===== config.mk =====
export PLATFORM = ihp-sg13g2
export DESIGN_NAME = cache_burst_transfer
export DESIGN_NICKNAME = d
export VERILOG_FILES = /design/src/rtl/cache_burst_transfer.sv
export SDC_FILE = /design/constraint.sdc
export NUM_CORES = 2
export LEC_CHECK = 0
export BUFFER_PORTS_ARGS = -buffer_cell sg13g2_buf_4
export CAP_MARGIN = 20
export CORE_MARGIN = 30
export CORE_UTILIZATION = 45
export CTS_BUF_LIST = sg13g2_buf_8
export CTS_CLUSTER_DIAMETER = 50
export DETAILED_ROUTE_END_ITERATION = 10
export GPL_TIMING_DRIVEN = 0
export PLACE_DENSITY = 0.73
export RECOVER_POWER = 100
export SETUP_SLACK_MARGIN = 0.1
export SKIP_CTS_REPAIR_TIMING = 1
export SYNTH_ARGS = -nofsm -noshare
export SYNTH_HDL_FRONTEND = slang
export SYNTH_SLANG_ARGS = --single-unit

===== constraint.sdc =====
create_clock -name clk -period 46.7 [get_ports clk]
set_input_delay 14.01 -clock clk [delete_from_list [all_inputs] [get_ports clk]]
set_output_delay 14.01 -clock clk [all_outputs]
set_load 0.01 [all_outputs]

===== src/rtl/cache_burst_transfer.sv =====
// Moves one cache line between the cache and an AXI master, one beat at a time (refill or writeback).
// Define CACHE_BURST_WRAP_EN for critical-word-first (wrap) beat order and the o_critical_valid output.
module cache_burst_transfer #(
  parameter  int AXI_DATA_WIDTH = 32,
  parameter  int AXI_ADDR_WIDTH = 64,
  parameter  int BLOCK_WIDTH    = 512,
  localparam int BEATS          = BLOCK_WIDTH / AXI_DATA_WIDTH,
  localparam int BYTES          = AXI_DATA_WIDTH / 8,
  localparam int IDX_W          = $clog2(BEATS)
) (
  input  logic                      clk,
  input  logic                      arst,
  input  logic                      i_start_read,
  input  logic                      i_start_write,
  input  logic [AXI_ADDR_WIDTH-1:0] i_addr_cache,
  input  logic [BLOCK_WIDTH-1:0]    i_data_block_cache,
  input  logic                      i_beat_done,
  input  logic [AXI_DATA_WIDTH-1:0] i_data_axi,
  input  logic                      i_axi_error,
  output logic                      o_busy,
  output logic                      o_done,
  output logic                      o_error,
  output logic                      o_last,
  output logic [IDX_W-1:0]          o_beat_idx,
  output logic [AXI_ADDR_WIDTH-1:0] o_addr_axi,
  output logic [AXI_DATA_WIDTH-1:0] o_data_axi,
  output logic [BLOCK_WIDTH-1:0]    o_data_block_cache
`ifdef CACHE_BURST_WRAP_EN
  ,
  output logic                      o_critical_valid
`endif
);

  localparam int OFF_LSB  = $clog2(BYTES);
  localparam int LINE_LSB = $clog2(BLOCK_WIDTH / 8);
  localparam int SUM_W    = IDX_W + 1;
  localparam logic [SUM_W-1:0]          BEATS_S   = SUM_W'(BEATS);
  localparam logic [IDX_W-1:0]          LAST_N    = IDX_W'(BEATS - 1);
  localparam logic [AXI_ADDR_WIDTH-1:0] LINE_MASK = AXI_ADDR_WIDTH'((BLOCK_WIDTH / 8) - 1);

  localparam logic [1:0] S_IDLE  = 2'd0;
  localparam logic [1:0] S_READ  = 2'd1;
  localparam logic [1:0] S_WRITE = 2'd2;
  localparam logic [1:0] S_DONE  = 2'd3;

  logic [1:0]                state_q, state_d;
  logic [AXI_ADDR_WIDTH-1:0] base_q, base_d;
  logic [IDX_W-1:0]          offset_q, offset_d;
  logic [IDX_W-1:0]          n_q, n_d;
  logic [BLOCK_WIDTH-1:0]    wline_q, wline_d;
  logic [BLOCK_WIDTH-1:0]    rline_q, rline_d;
  logic                      error_q, error_d;
  logic [SUM_W-1:0]          idx_sum_s;
  logic [IDX_W-1:0]          idx_s;
  logic                      busy_s;
  logic                      last_s;

  // Beat index wraps at the line boundary: (offset + n) mod BEATS.
  always_comb begin
    idx_sum_s = {1'b0, offset_q} + {1'b0, n_q};
    if (idx_sum_s >= BEATS_S) begin
      idx_s = IDX_W'(idx_sum_s - BEATS_S);
    end else begin
      idx_s = IDX_W'(idx_sum_s);
    end
    busy_s = (state_q == S_READ) || (state_q == S_WRITE);
    last_s = busy_s && (n_q == LAST_N);
  end

  // Next-state and datapath update.
  always_comb begin
    state_d  = state_q;
    base_d   = base_q;
    offset_d = offset_q;
    n_d      = n_q;
    wline_d  = wline_q;
    rline_d  = rline_q;
    error_d  = error_q;
    case (state_q)
      S_IDLE: begin
        if (i_start_write || i_start_read) begin
          state_d = i_start_write ? S_WRITE : S_READ;
          base_d  = i_addr_cache & ~LINE_MASK;
`ifdef CACHE_BURST_WRAP_EN
          offset_d = i_addr_cache[LINE_LSB-1:OFF_LSB];
`else
          offset_d = '0;
`endif
          n_d     = '0;
          wline_d = i_data_block_cache;
          error_d = 1'b0;
        end else begin
          state_d = S_IDLE;
        end
      end
      S_READ, S_WRITE: begin
        if (i_beat_done) begin
          if (state_q == S_READ) begin
            rline_d[idx_s*AXI_DATA_WIDTH +: AXI_DATA_WIDTH] = i_data_axi;
          end else begin
            rline_d = rline_q;
          end
          if (i_axi_error) begin
            error_d = 1'b1;
          end else begin
            error_d = error_q;
          end
          // Counter saturates at the final beat; termination comes from the compare.
          if (last_s || i_axi_error) begin
            state_d = S_DONE;
          end else begin
            n_d = n_q + IDX_W'(1);
          end
        end else begin
          state_d = state_q;
        end
      end
      S_DONE:  state_d = S_IDLE;
      default: state_d = S_IDLE;
    endcase
  end

  // State and datapath registers.
  always_ff @(posedge clk or posedge arst) begin
    if (arst) begin
      state_q  <= S_IDLE;
      base_q   <= '0;
      offset_q <= '0;
      n_q      <= '0;
      wline_q  <= '0;
      rline_q  <= '0;
      error_q  <= 1'b0;
    end else begin
      state_q  <= state_d;
      base_q   <= base_d;
      offset_q <= offset_d;
      n_q      <= n_d;
      wline_q  <= wline_d;
      rline_q  <= rline_d;
      error_q  <= error_d;
    end
  end

  // Output decode from registered state.
  always_comb begin
    o_busy             = busy_s;
    o_done             = (state_q == S_DONE);
    o_error            = error_q;
    o_last             = last_s;
    o_beat_idx         = idx_s;
    o_addr_axi         = base_q + (AXI_ADDR_WIDTH'(idx_s) << OFF_LSB);
    o_data_block_cache = rline_q;
    if (state_q == S_WRITE) begin
      o_data_axi = wline_q[idx_s*AXI_DATA_WIDTH +: AXI_DATA_WIDTH];
    end else begin
      o_data_axi = '0;
    end
  end

`ifdef CACHE_BURST_WRAP_EN
  logic crit_q, crit_d;

  // First refill beat carries the requested word, so flag it for an early restart.
  always_comb begin
    crit_d = (state_q == S_READ) && i_beat_done && (n_q == '0);
  end

  // Critical-word pulse register.
  always_ff @(posedge clk or posedge arst) begin
    if (arst) begin
      crit_q <= 1'b0;
    end else begin
      crit_q <= crit_d;
    end
  end

  assign o_critical_valid = crit_q;
`endif

endmodule


==> results.md <==
* Distinct cells, synth at 32
* Clock power share at 0.181
* Die height at roughly 490 um
* Critical Path Sink: o_data_axi[15]
* Kind of critical path: flop to output pin
* DP Worst Slack at about 30000 ps
* Sequential power share at 0.535
* Die width at 493.8 um
* Minimum clock period at between 15000 and 20000 ps
* Net Sw Frac at 0.2685
* Crit path DAT at 3840 ps
* CTS sink count at around 1100
* Core area at 0.1868 mm2
* Remaining Overflow, GRT at 0
* Netlist Area Pre-Place at 0.08469 mm2
* Post-route antenna net violation count at 0
* Ys Warns at 1
* DR vias/cell at 7.028
* Largest net degree at the start of global routing at 17
* Final HPWL DP at 268.7 mm
* Area share of the largest cell type after synthesis at 0.6299
* Vias in the first global route at 37410
* Initial Util at 0.4534
* Top Ports at 1230
* #FFs+latches synth at ~1100
* Worst flop-to-flop path startpoint: state_q[1]
* Row count at between 100 and 150
* Clock Path Buffers at 4
* Fin crit share at 0.3823
* CTS H-Tree Depth at 5
* PD cells at 32.72 mW/mm2
* Failing checks: fanout limit
* Outcome: complete, but fails checks
* Max Cap Viol at 0
* Routability cong. at 0.6386
* Most frequent cells in the layout: 1273 x buf_1, 1089 x dfrbpq_1, 982 x mux2_1, 611 x buf_4, 375 x o21ai_1
* Unrepaired setup endpoints after global routing: no
* Fmax at between 50 and 60 MHz
* Max transition margin at 0.7180
* Iter 0 DRT Violations at 3261
* Syn_area_per_cell at 24.71 um2
* Register area share after synthesis at 0.6299
* First-pass GRT wire length at roughly 400 mm
* Logic gate share of total power at 0.284
* Post-route DRC at 0
* ANT cells at 0
* Port bufs at between 1000 and 1500
* Endpoints failing hold at 0
* WP data required at 32690 ps
* Net Switching at 0.9265 mW
* Clock root cell: buf_8
* Initial DRT Pass Iterations at 5
* Hold path start: o_data_block_cache[71]
* Hold WC Path Type: flop to flop
* Die ar. at 0.2439 mm2
* Worst R2R End: o_data_block_cache[197]
* Final-report max-slew violation count at 0
* Fin nets at between 5000 and 6000
* Share of layout cells above drive strength 1 at 0.1725
* Internal power at about 2.5 mW
* Setup WS post-layout at 28850 ps
* Top FF cell, synth: dfrbpq_1
* Syn Inst Count at 3428
* Clock Skew at ~18 ps
* LEAKAGE at 5853 nW
* Layout fillers at 9617
* Clock-pin slew on the worst setup and hold paths at 30 ps
* R2r setup slk at 43710 ps
* Vias at 37640
* Length in cells of the worst reg-to-reg path at 13
* Worst-Skew Late Latency at 470 ps
* CP Launch Point: n_q[1]
* Peak supply drop at 0.6351 mV
* Worst-path maximum fanout at 8
* Commonest non-fill, non-tap cell in the layout: buf_1
* Pins over their fanout limit at 1
* CTS Buf Count at 206
* Area Overhead vs Synth at 24.55%
* Final WL at 319.5 mm
* Initial antenna violation count at 7
* Sum Neg Setup Slack at 0 ps
* GRT Overall Usage at 0.1629
* Worst Max-Slew Pin Slew at approximately 710 ps
* DR WL/cell at a little under 60 um
* Crit path launch type: flop
* Crit. End Element: output pin
* Synth area leader: dfrbpq_1
* N_taps at 0
* CTS tree: done
* Synth top area cells: dfrbpq_1 63%, mux2_1 21%, o21ai_1 4.0%
* Final setup violation count at 0
[cell type report]
cell class	count	area [um2]	area share
buffer	316	2620	0.02484
clock buffer	219	5166	0.04897
clock inverter	66	468.1	0.004438
inverter	14	76.20	0.0007224
multi-input combinational	2008	27430	0.2600
sequential	1089	53350	0.5057
tie	2	14.52	0.0001376
timing repair buffer	1642	16370	0.1551
[worst min path at each step]
stage / end / slack [ps] / cells after the start
2_1_floorplan: wline_q[18] / 280 / 2
3_3_place_gp: o_data_block_cache[73] / 270 / 2
3_5_place_dp: o_data_block_cache[71] / 280 / 2
4_1_cts: o_data_block_cache[71] / 290 / 2
5_1_grt: o_data_block_cache[36] / 290 / 2
6_report: o_data_block_cache[71] / 280 / 2
[metal layers]
layer,wire (um),vias to the layer above,share of wire,track usage
Metal4,20700,40,0.065,0.01336
Metal2,155500,19080,0.49,0.3886
Metal3,142000,1743,0.44,0.2609
Metal1,-,16780,-,-
Metal5,1230,-,0.0039,0.001675
[per-stage QoR]
step	area, um2	total power, mW	instances	util	hold WS (ps)
finish	105500	3.451	5356	0.5648	282.8
floorplan	84700	2.459	3429	-	279.0
global route	105500	3.546	5356	0.5648	294.4
global placement	102100	2.972	4625	0.5464	274.6
CTS	110900	3.515	5356	0.5939	287.0
detailed placement	105300	2.909	5071	0.5638	278.4
[cells in the mapped netlist (4+ instances only)]
| master | number |
|---|---|
| a22oi_1 | 60 |
| nand2b_1 | 133 |
| o21ai_1 | 375 |
| nand2_1 | 233 |
| a21oi_1 | 37 |
| and2_1 | 6 |
| nor2b_1 | 26 |
| inv_1 | 14 |
| dfrbpq_1 | 1089 |
| nor3_1 | 11 |
| mux4_1 | 10 |
| nor3_2 | 5 |
| buf_1 | 82 |
| a221oi_1 | 40 |
| nand3_1 | 21 |
| a21o_1 | 27 |
| buf_4 | 40 |
| buf_8 | 51 |
| nor2_1 | 18 |
| and3_1 | 6 |
| buf_2 | 140 |
| mux2_1 | 982 |
| nand2_2 | 4 |
| or2_1 | 6 |
[power groups by stage]
stage          sequential (mW)  clock (mW)  combinational (mW)
3_3_place_gp              1.99           0               0.985
2_1_floorplan             1.93           0               0.526
5_1_grt                   1.87       0.648                1.03
3_5_place_dp              1.86           0                1.05
4_1_cts                   1.85       0.612                1.05
6_report                  1.85       0.625               0.979
[state kept, by name (all words and copies together), names as in the netlist]
signal	count
o_data_block_cache	512
base_q	58
n_q	4
o_error	1
wline_q	512
state_q	2
[critical path, stage by stage, from the launching register on]
cell	delay, ps
dfrbpq_1	260
buf_1	160
buf_1	140
buf_1	220
buf_1	210
buf_1	300
buf_1	230
buf_1	320
buf_1	340
mux4_1	240
o21ai_1	370
nand2_1	260
dlygate4sd2_1	310
[logic make-up (layout without fill, tap and decap cells)]
family | count (synthesis) | count (layout) | synth area share
compound gates | 539 | 539 | 0.06272
xor+xnor | 2 | 2 | 0.0003428
buf+inv | 330 | 2257 | 0.04559
flops | 1089 | 1089 | 0.6299
mux | 992 | 992 | 0.2149
other cells | 1 | 2 | 0.00008570
simple gates | 475 | 475 | 0.04645
(Power assumes the default switching activity.)
